===== config.mk =====
export PLATFORM = asap7
export DESIGN_NAME = bcd7seg_scan
export DESIGN_NICKNAME = d
export VERILOG_FILES = /design/src/rtl/bcd7seg_scan_pkg.sv /design/src/rtl/bcd7seg_dec.sv /design/src/rtl/bcd7seg_scan.sv
export SDC_FILE = /design/constraint.sdc
export NUM_CORES = 1
export LEC_CHECK = 0
export ABC_AREA = 1
export ABC_CLOCK_PERIOD_IN_PS = 435
export CORE_ASPECT_RATIO = 1.75
export CORE_MARGIN = 1.5
export CORE_UTILIZATION = 63
export CORNER = TC
export CTS_CLUSTER_DIAMETER = 30
export DETAILED_ROUTE_END_ITERATION = 8
export DONT_BUFFER_PORTS = 1
export PLACE_DENSITY = 0.93
export SLEW_MARGIN = 20
export SYNTH_ARGS = -nofsm -noshare
export SYNTH_HDL_FRONTEND = slang
export SYNTH_SLANG_ARGS = --single-unit

===== constraint.sdc =====
# times in ps, capacitances in fF
create_clock -name clk -period 435 [get_ports clk]
set_input_delay 65.25 -clock clk [delete_from_list [all_inputs] [get_ports clk]]
set_output_delay 65.25 -clock clk [all_outputs]
set_load 2 [all_outputs]

===== src/rtl/bcd7seg_scan_pkg.sv =====
// Shared constants for the BCD 7-segment scanner: active-low segment codes {g,f,e,d,c,b,a}
// and the position of the decimal-point bit in the 8-bit segment bus.
package bcd7seg_scan_pkg;
    localparam logic [6:0] SEG_0     = 7'h40;
    localparam logic [6:0] SEG_1     = 7'h79;
    localparam logic [6:0] SEG_2     = 7'h24;
    localparam logic [6:0] SEG_3     = 7'h30;
    localparam logic [6:0] SEG_4     = 7'h19;
    localparam logic [6:0] SEG_5     = 7'h12;
    localparam logic [6:0] SEG_6     = 7'h02;
    localparam logic [6:0] SEG_7     = 7'h78;
    localparam logic [6:0] SEG_8     = 7'h00;
    localparam logic [6:0] SEG_9     = 7'h10;
    localparam logic [6:0] SEG_BLANK = 7'h7F;
    localparam int         DP_BIT    = 7;
endpackage


===== src/rtl/bcd7seg_dec.sv =====
// Combinational BCD digit + decimal point to active-low {dp,g,f,e,d,c,b,a}.
// Codes 10..15 leave all segments dark while the decimal point still follows dp.
module bcd7seg_dec
    import bcd7seg_scan_pkg::*;
(
    input  logic [3:0] bcd,
    input  logic       dp,
    output logic [7:0] seg
);

    logic [6:0] segs_s;

    // BCD lookup, invalid codes dark
    always_comb begin
        segs_s = SEG_BLANK;
        case (bcd)
            4'd0:    segs_s = SEG_0;
            4'd1:    segs_s = SEG_1;
            4'd2:    segs_s = SEG_2;
            4'd3:    segs_s = SEG_3;
            4'd4:    segs_s = SEG_4;
            4'd5:    segs_s = SEG_5;
            4'd6:    segs_s = SEG_6;
            4'd7:    segs_s = SEG_7;
            4'd8:    segs_s = SEG_8;
            4'd9:    segs_s = SEG_9;
            default: segs_s = SEG_BLANK;
        endcase
        seg         = {1'b1, segs_s};
        seg[DP_BIT] = ~dp;
    end

endmodule


===== src/rtl/bcd7seg_scan.sv =====
// Time-multiplexed N-digit common-anode 7-segment driver with frame-aligned double buffering.
// Optional leading-zero blanking is enabled by defining BCD7SEG_LZB_EN.
module bcd7seg_scan
    import bcd7seg_scan_pkg::*;
#(
    parameter int N_DIGITS = 4,
    parameter int DIV      = 50000,
    parameter int GUARD    = 16
) (
    input  logic                    clk,
    input  logic                    rst_n,
    input  logic [4*N_DIGITS-1:0]   bcd_in,
    input  logic [N_DIGITS-1:0]     dp_in,
    input  logic                    load,
    output logic [7:0]              sseg_out,
    output logic [N_DIGITS-1:0]     digit_enable,
    output logic                    frame_start
);

    localparam int PW = (DIV > 1) ? $clog2(DIV) : 1;
    localparam int IW = $clog2(N_DIGITS);
    localparam logic [PW-1:0] PRE_MAX = PW'(DIV - 1);
    localparam logic [IW-1:0] IDX_MAX = IW'(N_DIGITS - 1);

    logic [PW-1:0]                pre_r;
    logic [IW-1:0]                idx_r;
    logic [N_DIGITS-1:0][3:0]     pend_bcd_r;
    logic [N_DIGITS-1:0]          pend_dp_r;
    logic                         pend_valid_r;
    logic [N_DIGITS-1:0][3:0]     shad_bcd_r;
    logic [N_DIGITS-1:0]          shad_dp_r;
    logic [7:0]                   seg_r;
    logic [N_DIGITS-1:0]          en_r;
    logic                         fs_r;

    logic                         tick_s;
    logic                         boundary_s;
    logic                         guard_s;
    logic [N_DIGITS-1:0]          blank_s;
    logic [7:0]                   dec_seg_s;
    logic [7:0]                   seg_s;
    logic [N_DIGITS-1:0]          en_s;

    assign tick_s     = (pre_r == PRE_MAX);
    assign boundary_s = tick_s && (idx_r == IDX_MAX);

    // Prescaler and slot index
    always_ff @(posedge clk) begin
        if (!rst_n) begin
            pre_r <= '0;
            idx_r <= '0;
        end else if (tick_s) begin
            pre_r <= '0;
            idx_r <= (idx_r == IDX_MAX) ? '0 : idx_r + IW'(1);
        end else begin
            pre_r <= pre_r + PW'(1);
        end
    end

    // Pending/shadow buffers; a load on the boundary itself bypasses pending
    always_ff @(posedge clk) begin
        if (!rst_n) begin
            pend_bcd_r   <= '0;
            pend_dp_r    <= '0;
            pend_valid_r <= 1'b0;
            shad_bcd_r   <= '0;
            shad_dp_r    <= '0;
        end else if (boundary_s) begin
            pend_valid_r <= 1'b0;
            if (load) begin
                shad_bcd_r <= bcd_in;
                shad_dp_r  <= dp_in;
            end else if (pend_valid_r) begin
                shad_bcd_r <= pend_bcd_r;
                shad_dp_r  <= pend_dp_r;
            end else begin
                shad_bcd_r <= shad_bcd_r;
                shad_dp_r  <= shad_dp_r;
            end
        end else if (load) begin
            pend_bcd_r   <= bcd_in;
            pend_dp_r    <= dp_in;
            pend_valid_r <= 1'b1;
        end else begin
            pend_valid_r <= pend_valid_r;
        end
    end

    generate
        if (GUARD > 0) begin : g_guard
            assign guard_s = (pre_r < PW'(GUARD));
        end else begin : g_no_guard
            assign guard_s = 1'b0;
        end
    endgenerate

`ifdef BCD7SEG_LZB_EN
    logic lead_s;

    // A digit is a leading zero while it and everything above it is 0 with no dp
    always_comb begin
        lead_s  = 1'b1;
        blank_s = '0;
        for (int k = N_DIGITS - 1; k > 0; k--) begin
            lead_s     = lead_s & (shad_bcd_r[k] == 4'd0) & ~shad_dp_r[k];
            blank_s[k] = lead_s;
        end
    end
`else
    assign blank_s = '0;
`endif

    bcd7seg_dec u_dec (
        .bcd (shad_bcd_r[idx_r]),
        .dp  (shad_dp_r[idx_r]),
        .seg (dec_seg_s)
    );

    // Next output values from the current slot state
    always_comb begin
        seg_s = 8'hFF;
        en_s  = '1;
        if (guard_s) begin
            seg_s = 8'hFF;
            en_s  = '1;
        end else begin
            en_s[idx_r] = 1'b0;
            if (blank_s[idx_r]) begin
                seg_s = 8'hFF;
            end else begin
                seg_s = dec_seg_s;
            end
        end
    end

    // Output registers
    always_ff @(posedge clk) begin
        if (!rst_n) begin
            seg_r <= 8'hFF;
            en_r  <= '1;
            fs_r  <= 1'b0;
        end else begin
            seg_r <= seg_s;
            en_r  <= en_s;
            fs_r  <= boundary_s;
        end
    end

    assign sseg_out     = seg_r;
    assign digit_enable = en_r;
    assign frame_start  = fs_r;

endmodule


==> reports/metrics.csv, run 1 <==
stage;metric;value;unit
placed_design;hpwl dp;710;um
global_route;first-pass GRT wire length;1.58;mm
routing;routed wire length;930;um
sta;final setup TNS;0;ps
global_route;total gr overflow;0;
worst_setup_path;Crit path max-delay family;simple AND/OR/NAND/NOR gates;
global_route;pin count of the biggest net entering global routing;62;
floorplanning;Site Rows;48;
worst_setup_path;Crit path top cell by count;NOR2x2;
synth;top post-synthesis cells by count;INVx1 (77), DFFHQNx1 (72), NOR2x1 (66);
sta;Clock Skews;4.66;ps
global_route;gr usage total;0.0702;
floorplanning;Die W;10.5;um
synth;yosys synthesis warning count;2;
routing;First DRT Iteration DRCs;41;
worst_setup_path;Worst Setup Path Type;flop to flop;
synth;asr flop ratio synth;0;
clock_tree;CTS H-tree depth;3;
floorplanning;die area;171;um^2
placed_design;IO buf count;0;
routing;detailed-route via count;3725;
placed_design;GP Congestion;0.532;
worst_setup_path;Worst EP required;491;ps
pwr;Lkg Pwr;53.7;nW
synth;most common cell in the netlist;INVx1;
clock_tree;CTS root buf;BUFx4;
pwr;sequential fraction of design power;0.517;
pwr;Sw Pwr;0.0930;mW
min_path;HP Class;primary input to flop;
worst_setup_path;slowest cell delay on critical path;74;ps
sta;fmax;3070;MHz
worst_setup_path;crit-path max FO;19;
pwr;Max IR drop VDD;0.00159;V
clock_tree;CTS resizes;0;
routing;first-pass detailed-route iteration total;3;
finish;P&R area growth vs syn;5.03;%
clock_tree;clock latency reported for the late side of the worst-skew pair;64;ps
worst_setup_path;Worst Path Arrival;382;ps
synth;Post-Syn Instances;496;
clock_tree;Sink Count;72;
synth;Synth area leaders;DFFHQNx1 (34%), NAND3x1 (12%), OAI21x1 (9.9%);
routing;Antenna Nets Post-Route;0;
pwr;Clk network pwr share;0.410;
pwr;sw frac;0.239;
floorplanning;Core ar.;97.3;um^2
finish;fillers;446;
synth;cell area after synthesis;62.6;um^2
run_status;status;complete, no violations;
routing;# DRC;0;
worst_setup_path;CP Capture Type;flop;
synth;register area share after synthesis;0.335;
sta;worst-margin pin slew;139;ps
finish;nets;509;
synth;Synth top area share;0.335;
pwr;Internal;0.296;mW
synth;Synth Register Bits;72;
finish;share of layout cells above drive strength 1;0.104;
floorplanning;starting density of the core;0.644;
routing;WL/cell;1.58;um
sta;final hold violation count;0;
finish;Inserted Diodes;0;
sta;Final setup violation count;0;
clock_tree;worst-case clock buffer depth;2;
pwr;pwr/cell area;5920;nW/um^2
pwr;Combinational Power Share;0.073;
worst_setup_path;CP Buf/Inv Count;2;
placed_design;placed instance area;63.6;um^2
synth;Post-synth top flop;DFFHQNx1;
sta;RSZ-0062 raised after global routing;false;
finish;cell area after layout;65.8;um^2
sta;final slew viol count;0;
flow_run;total of max-cap violations;0;
worst_setup_path;crit-path cells;NOR2x2, NAND2x2, NOR2x2, INVx2, NOR3x2, BUFx3, NAND3x1, AOI21x1;
synth;average cell area after synthesis;0.126;um^2
clock_tree;CTS tree;done;
synth;cell taking the most area after synthesis;DFFHQNx1;
clock_tree;Reg clk slew, reported paths;25;ps
sta;final worst path period share;0.749;
sta;Slew HR;0.566;
global_route;number of global-route vias before repair;3620;
worst_setup_path;critical path startpoint category;flop;
floorplanning;boundary pin count;36;
routing;Via density;6.35;
clock_tree;Num CTS Buffers;9;
synth;Syn Nets;519;
synth;Synth cell types;30;
worst_setup_path;Critical-path top delay cell;DFFHQNx1;
floorplanning;die extent in y;16.2;um
sta;minimum clock period;326;ps
-- cells by family (layout without fill, tap and decap cells) --
logic type | count (synthesis) | in the layout | synth area share
DFF | 72 | 72 | 0.335
AOI/OAI and AO/OA | 132 | 132 | 0.235
xor gates and xnor gates | 3 | 3 | 0.00769
buffers and inverters | 112 | 107 | 0.104
and+or+nand+nor | 177 | 177 | 0.318
-- flip-flops by register name (all words and copies together) (netlist names) --
signal and cells:
shad_dp_r 4, frame_start 1, pend_bcd_r 16, digit_enable 4
pend_valid_r 1, pre_r 16, idx_r 2, pend_dp_r 4
shad_bcd_r 16, sseg_out 8
-- power by group through the flow --
stage	clock network (mW)	logic, mW	registers [mW]
CTS	0.161	0.0283	0.201
floorplan	0	0.0310	0.209
finish	0.160	0.0282	0.201
detailed placement	0	0.0280	0.210
global route	0.166	0.0295	0.202
global placement	0	0.0275	0.209
-- final timing paths --
kind | from | endpoint | slack [ps] | cells after the start
setup / recovery | pre_r[0] | shad_bcd_r[13] | 109 | 8
hold / removal | bcd_in[4] | pend_bcd_r[4] | 9 | 2
setup reg to reg | pre_r[0] | shad_bcd_r[13] | 109 | 8
hold reg to reg | shad_dp_r[0] | shad_dp_r[0] | 63 | 3
-- layer usage --
metal / vias to the layer above / wire, um / GRT usage
M1: 1566 / - / -
M2: 1984 / 300 / 0.126
M3: 142 / 521 / 0.156
M4: 33 / 59 / 0.0229
M5: 0 / 49 / 0.0337
M6: 0 / 0 / 0
M7: - / 0 / 0
-- worst reg2reg max path, stage by stage (launching register included) --
cell and delay [ps]:
DFFHQNx1 74, NOR2x2 29, NAND2x2 31, NOR2x2 28
INVx2 19, NOR3x2 49, BUFx3 56, NAND3x1 19
AOI21x1 14
-- cells in the final DEF, fill, tap and decap left out, types with 3 or more instances in the layout --
| cell type | synthesis | layout |
|---|---|---|
| AND2x2 | 8 | 8 |
| NAND2x2 | 3 | 3 |
| BUFx6f | 4 | 3 |
| INVx1 | 77 | 76 |
| OAI21x1 | 53 | 53 |
| NAND2x1 | 29 | 29 |
| DFFHQNx1 | 72 | 72 |
| AND3x1 | 8 | 8 |
| XOR2x2 | 3 | 3 |
| AND4x1 | 3 | 3 |
| NOR3x1 | 4 | 4 |
| BUFx3 | 7 | 6 |
| OR3x1 | 5 | 5 |
| AO21x1 | 25 | 25 |
| NOR2x1 | 66 | 66 |
| NAND3x1 | 46 | 46 |
| BUFx4 | 0 | 9 |
| AOI21x1 | 49 | 49 |
-- cell type report --
cell class | count | area, um^2 | share of cell area
clock buffers | 14 | 1.95 | 0.0297
clock inverters | 2 | 0.175 | 0.00266
inverters | 81 | 3.69 | 0.0561
multi-input cells | 312 | 35.1 | 0.534
flip-flops and latches | 72 | 21.0 | 0.319
well taps | 96 | 2.80 | 0.0426
repair buffers | 10 | 1.04 | 0.0157
-- stage by stage --
stage                      util  hold slack, ps  total power [mW]  cells  worst slack, ps
after floorplan               -            61.6             0.240    496              177
after global placement    0.653            62.9             0.237    570              126
after detailed placement  0.653            63.6             0.238    570              116
after CTS                 0.676            6.58             0.391    587              110
after global routing      0.676            5.28             0.397    587             96.1
final                     0.676            8.70             0.389    587              109
-- what timing repair did --
action / 4_1_cts / 5_1_grt
hold buffers: 1 / 0
setup buffers: 0 / 0
endpoints found under the hold margin: 3 / 0
Power figures use the tool's default switching activity.
==> run 2: changes to the inputs <==
- ABC_AREA: 1 -> 0
- ABC_CLOCK_PERIOD_IN_PS: 435 -> 340
- clock period: 435 -> 340 ps (I/O delays scaled with it)
==> run 2 against run 1 <==
Critical path depth shrank 3. Die area shrank 16%. Maximum frequency grew 1.5%. Critical endpoint is now sseg_out[3]. Sequential power grew 29%. Design area shrank 17%. Combinational power shrank 5%. Hold slack lost 2.7 ps. Final cell count shrank 20%. Power grew 26%. Global-route usage is essentially flat. Highest routed layer unchanged. Register-to-register slack lost 90 ps. Non-clock buffer count grew 18.
==> reports/metrics.csv, run 2 <==
stage;metric;value;unit;change
synth;Synth area leaders;DFFHQNx1 (42%), OA211x2 (10%), NAND2x1 (9.9%);;
synth;most common cell in the netlist;DFFHQNx1;;
synth;Post-Syn Instances;364;;-27%
finish;fillers;355;;-20%
synth;register area share after synthesis;0.423;;+0.0872
clock_tree;Sink Count;72;;unchanged
finish;share of layout cells above drive strength 1;0.388;;+0.284
sta;final worst path period share;0.944;;+0.195
worst_setup_path;CP Capture Type;flop;;
sta;final hold violation count;0;;unchanged
synth;Synth Register Bits;72;;unchanged
finish;nets;402;;-21%
floorplanning;Die W;9.71;um;-7.8%
clock_tree;CTS resizes;0;;unchanged
synth;top post-synthesis cells by count;DFFHQNx1 (72), NAND2x1 (56), OA211x2 (43);;
sta;worst-margin pin slew;110;ps;-28.6 ps
finish;biggest regs;pend_bcd_r (16), pre_r (16), shad_bcd_r (16);;
sta;Final setup violation count;0;;unchanged
global_route;first-pass GRT wire length;1.33;mm;-15%
flow_run;total of max-cap violations;0;;unchanged
synth;average cell area after synthesis;0.137;um^2;+8.1%
routing;first-pass detailed-route iteration total;5;;+2
routing;Antenna Nets Post-Route;0;;unchanged
synth;Synth cell types;31;;+3.3%
finish;most common cell after layout, fill and taps aside;DFFHQNx1;;
clock_tree;clock latency reported for the late side of the worst-skew pair;63;ps;about the same
pwr;pwr/cell area;8980;nW/um^2;+52%
worst_setup_path;Worst EP required;399;ps;-92 ps
routing;detailed-route via count;3211;;-14%
routing;WL/cell;1.76;um;+11%
synth;Post-synth top flop;DFFHQNx1;;
floorplanning;Site Rows;43;;-10%
sta;final slew viol count;0;;unchanged
placed_design;GP Congestion;0.543;;+2.0%
floorplanning;starting density of the core;0.639;;-0.00443
sta;Clock Skews;3.97;ps;-0.691 ps
placed_design;Cell Count Post-Placement;433;;-24%
sta;Setup WS post-layout;19.1;ps;-90.1 ps
routing;# DRC;0;;unchanged
routing;M2 Wirelength;276;um;-8.0%
worst_setup_path;Worst Path Arrival;380;ps;-2 ps
synth;Syn Nets;387;;-25%
synth;asr flop ratio synth;0;;unchanged
routing;routed wire length;826;um;-11%
synth;cell taking the most area after synthesis;DFFHQNx1;;
clock_tree;CTS root buf;BUFx4;;
routing;Via density;6.83;;+7.7%
floorplanning;die extent in y;14.7;um;-8.9%
min_path;HP Class;primary input to flop;;
clock_tree;CTS H-tree depth;3;;unchanged
worst_setup_path;critical path startpoint category;flop;;
finish;Layout Cells excl Fill;470;;-20%
worst_setup_path;Worst Setup Path Type;flop to flop;;
routing;M3 wire length;456;um;-12%
finish;P&R area growth vs syn;9.83;%;
sta;RSZ-0062 raised after global routing;false;;
clock_tree;worst-case clock buffer depth;2;;unchanged
floorplanning;Core ar.;77.7;um^2;-20%
sta;fmax;3120;MHz;+1.5%
sta;Slew HR;0.656;;+0.0895
pwr;Max IR drop VDD;0.00421;V;+170%
global_route;total gr overflow;0;;unchanged
global_route;number of global-route vias before repair;2945;;-19%
clock_tree;setup repair bufs after CTS;0;;unchanged
clock_tree;Reg clk slew, reported paths;24;ps;about the same
finish;commonest non-fill, non-tap cells in the layout;DFFHQNx1 (72), NAND2x1 (56), OA211x2 (43);;
pwr;total power;0.490;mW;+26%
finish;Inserted Diodes;0;;unchanged
floorplanning;boundary pin count;36;;unchanged
finish;Reg area;21.0;um^2;unchanged
synth;cell area after synthesis;49.7;um^2;-21%
routing;wire length on M4;56;um;-5.1%
sta;final setup TNS;0;ps;unchanged
floorplanning;die area;143;um^2;-16%
placed_design;hpwl dp;577;um;-19%
worst_setup_path;crit-path max FO;15;;-4
run_status;status;complete, no violations;;
clock_tree;CTS tree;done;;
global_route;pin count of the biggest net entering global routing;41;;-34%
finish;final core utilization;0.702;;+0.0260
synth;Synth top area share;0.423;;+0.0872
synth;yosys synthesis warning count;2;;unchanged
routing;First DRT Iteration DRCs;98;;+140%
finish;Multi-input gate area;25.8;um^2;-26%
sta;minimum clock period;321;ps;-4.87 ps
placed_design;IO buf count;0;;unchanged
clock_tree;Num CTS Buffers;9;;unchanged
placed_design;pre-CTS setup slack;26.2;ps;-90.3 ps
global_route;gr usage total;0.0707;;+0.000428
pwr;Lkg Pwr;50.7;nW;-5.6%
run 2: changes by cell type after synthesis, sizes merged, moves of 6 or more:
cell and delta:
BUF -7, OR3 +6, AND2 +12, NAND2 +24
OA21 +20, OAI21 -48, NAND3 -47, AO21 -13
AO211 +6, AOI21 -48, NOR2 -44, OA211 +43
INV -60
run 2: final cells by class:
class,count,share of cell area
clock buffer,14,0.0358
clock inverter,2,0.00321
inverter,21,0.0171
multi-input combinational,247,0.473
sequential,72,0.385
tap,86,0.0460
timing repair buffer,28,0.0403
run 2: final timing paths:
| path | from | endpoint | slack (ps) | cells past startpoint |
|---|---|---|---|---|
| max reg2reg | idx_r[0] | sseg_out[3] | 19 | 5 |
| min reg2reg | pend_valid_r | pend_valid_r | 63 | 2 |
| max | idx_r[0] | sseg_out[3] | 19 | 5 |
| min | rst_n | pend_bcd_r[8] | 6 | 1 |
run 2: timing repair:
| action | 4_1_cts | 5_1_grt |
|---|---|---|
| endpoints found under the hold margin | 27 | 19 |
| hold buffers | 2 | 19 |
| endpoints found under the setup margin | 0 | 0 |
run 2: logic make-up after synthesis:
| kind of cell | after synthesis | share of synthesized area |
|---|---|---|
| xor gates and xnor gates | 6 | 0.0194 |
| DFF | 72 | 0.423 |
| AOI/OAI and AO/OA | 100 | 0.246 |
| buffers and inverters | 45 | 0.0581 |
| and+or+nand+nor | 141 | 0.254 |
run 2: routing by layer:
layer  vias to the layer above  part of all wire  track usage
M7                           -                 0            0
M6                           0                 0            0
M5                           0             0.045       0.0408
M4                          27             0.068       0.0280
M3                         140              0.55        0.151
M2                        1751              0.33        0.126
M1                        1293                 -            -
run 2: through the flow:
| stage | instance area, um^2 | hold WS (ps) |
|---|---|---|
| 2_1_floorplan | 49.7 | 61.2 |
| 3_3_place_gp | 50.9 | 58.2 |
| 3_5_place_dp | 50.9 | 58.2 |
| 4_1_cts | 53.2 | 0.158 |
| 5_1_grt | 54.6 | 0.360 |
| 6_report | 54.6 | 5.97 |
run 2: worst max-delay path, cell delays in order, from the launching register on:
cell	delay [ps]
DFFHQNx1	96
INVx2	59
AOI211x1	48
OR4x1	52
AO21x1	26
AO221x1	31
run 2: power breakdown:
group	internal (mW)	switching, mW
combinational	0.0141	0.0128
clock	0.112	0.0902
sequential	0.255	0.00550
total	0.381	0.109
==> run 3: changes to the inputs <==
- CORE_UTILIZATION: 63 -> 45
- PLACE_DENSITY: 0.93 -> 0.74
==> run 3 against run 2 <==
Clock skew up 0.29 ps. Design area grew 1.1%. Sequential share of layout area shrank 0.44 points. Count of clock-buffer cells in the layout decreased by 1. Routed wire length fell by 0.12%. Critical path type unchanged. Critical path depth did not move. Combinational power is essentially flat. Critical endpoint unchanged.
==> reports/metrics.csv, run 3 (synthesized netlist as in run 2, its figures left out) <==
stage;metric;value;unit;change
worst_setup_path;slowest cell delay on critical path;89;ps;-7 ps
floorplanning;Site Rows;51;;+19%
global_route;total gr overflow;0;;unchanged
sta;RSZ-0062 raised after global routing;false;;
floorplanning;Die W;10.9;um;+13%
finish;P&R area growth vs syn;11.1;%;
run_status;status;complete, no violations;;
sta;Slew HR;0.637;;-0.0192
worst_setup_path;CP Capture Type;flop;;
pwr;total power;0.494;mW;+0.84%
worst_setup_path;Reg2Reg Depth;5;;unchanged
finish;cell area after layout;55.2;um^2;+1.1%
sta;final hold violation count;0;;unchanged
clock_tree;CTS H-tree depth;3;;unchanged
worst_setup_path;Critical-path top delay cell;DFFHQNx1;;
clock_tree;clock latency reported for the late side of the worst-skew pair;63;ps;about the same
global_route;most crowded layer after global routing;M3;;
sta;fmax;3150;MHz;+0.99%
finish;share of layout cells above drive strength 1;0.386;;-0.00160
global_route;M4 usage;0.0203;;-0.00763
worst_setup_path;critical path startpoint category;flop;;
clock_tree;Reg clk slew, reported paths;25;ps;+2 ps
finish;Inserted Diodes;0;;unchanged
worst_setup_path;Crit path max-delay family;compound AO/OA/AOI/OAI gates;;
sta;Clock Skews;4.26;ps;+0.292 ps
global_route;M2 usage;0.105;;-0.0209
min_path;WHS Endpoint;pend_bcd_r[5];;
min_path;hold depth;1;;unchanged
worst_setup_path;CP Buf/Inv Count;1;;unchanged
floorplanning;starting density of the core;0.458;;-0.181
sta;final worst path period share;0.935;;-0.00922
finish;nets;401;;-0.25%
pwr;Max IR drop VDD;0.00251;V;-40%
routing;# DRC;0;;unchanged
finish;most common cell after layout, fill and taps aside;DFFHQNx1;;
floorplanning;Core ar.;109;um^2;+40%
clock_tree;CTS tree;done;;
worst_setup_path;Worst Path Arrival;376;ps;-4 ps
routing;routed wire length;825;um;-0.12%
global_route;gr usage total;0.0556;;-0.0150
flow_run;total of max-cap violations;0;;unchanged
routing;WL/cell;1.70;um;-3.2%
sta;Final setup violation count;0;;unchanged
worst_setup_path;crit-path cells;INVx2, AOI211x1, OR4x1, AO21x1, AO221x1;;
min_path;min-delay src;rst_n;;
routing;First DRT Iteration DRCs;84;;-14%
global_route;first-pass GRT wire length;1.36;mm;+1.8%
floorplanning;boundary pin count;36;;unchanged
clock_tree;Num CTS Buffers;9;;unchanged
worst_setup_path;reg-to-reg endpoint;sseg_out[3];;
routing;Via density;6.54;;-4.2%
finish;commonest non-fill, non-tap cells in the layout;DFFHQNx1 (72), NAND2x1 (56), OA211x2 (43);;
pwr;Lkg Pwr;51.3;nW;+1.3%
global_route;number of global-route vias before repair;2997;;+1.8%
routing;detailed-route via count;3173;;-1.2%
min_path;HP Class;primary input to flop;;
worst_setup_path;R2R Setup Slk;22;ps;+3 ps
pwr;pwr/cell area;8950;nW/um^2;-0.31%
floorplanning;die area;185;um^2;+29%
clock_tree;worst-case clock buffer depth;2;;unchanged
worst_setup_path;Worst Setup Path Type;flop to flop;;
sta;worst-margin pin slew;116;ps;+6.15 ps
clock_tree;setup repair bufs after CTS;0;;unchanged
sta;final slew viol count;0;;unchanged
placed_design;placed instance area;51.5;um^2;+1.1%
routing;first-pass detailed-route iteration total;4;;-1
clock_tree;Sink Count;72;;unchanged
routing;Antenna Nets Post-Route;0;;unchanged
clock_tree;CTS root buf;BUFx4;;
global_route;M3 GRT Util;0.119;;-0.0313
floorplanning;die extent in y;16.9;um;+15%
sta;final setup TNS;0;ps;unchanged
finish;biggest regs;pend_bcd_r (16), pre_r (16), shad_bcd_r (16);;
worst_setup_path;reg2reg start;idx_r[0];;
placed_design;GP Congestion;0.568;;+4.7%
worst_setup_path;crit-path max FO;15;;unchanged
global_route;pin count of the biggest net entering global routing;41;;unchanged
sta;minimum clock period;318;ps;-3.14 ps
placed_design;hpwl dp;577;um;+0.10%
worst_setup_path;Worst EP required;398;ps;about the same
placed_design;IO buf count;0;;unchanged
run 3: report_power, final:
part	leakage, nW	switching [mW]	total, mW	internal (mW)
registers	15.9	0.00539	0.260	0.255
logic	32.5	0.0127	0.0266	0.0139
clock network	2.95	0.0948	0.207	0.112
run 3: worst max path at each step:
stage,from,end,cells after the start
3_3_place_gp,pre_r[0],pre_r[15],5
6_report,idx_r[0],sseg_out[3],5
5_1_grt,idx_r[0],sseg_out[6],5
3_5_place_dp,idx_r[0],sseg_out[6],5
4_1_cts,idx_r[0],sseg_out[6],5
2_1_floorplan,pre_r[0],pre_r[15],6
run 3: final cells by class:
cell class	instances	area (um^2)
fillers	554	53.4
multi-input cells	247	25.8
flip-flops and latches	72	21.0
well taps	102	2.97
repair buffers	27	2.29
clock buffers	13	1.88
inverters	21	0.933
clock inverters	3	0.321
run 3: stage by stage:
| step | hold WS [ps] | instances | util | setup WS [ps] |
|---|---|---|---|---|
| after floorplan | 61.2 | 364 | - | 48.5 |
| after global placement | 58.6 | 448 | 0.474 | 35.8 |
| after detailed placement | 59.4 | 448 | 0.474 | 32.2 |
| after CTS | 0.180 | 484 | 0.508 | 25.8 |
| after global routing | 3.50 | 485 | 0.508 | 13.4 |
| final | 5.96 | 485 | 0.508 | 22.2 |
run 3: routing by layer:
| layer | vias up | wire [um] |
|---|---|---|
| M2 | 1713 | 298 |
| M5 | 0 | 41 |
| M1 | 1291 | - |
| M3 | 133 | 431 |
| M6 | 0 | 0 |
| M4 | 36 | 54 |
| M7 | - | 0 |
run 3: repair_timing:
item                                    4_1_cts  5_1_grt
resized for setup                             0        0
endpoints found under the setup margin        0        0
hold endpoints to repair                     45        1
hold buffers                                 20        1
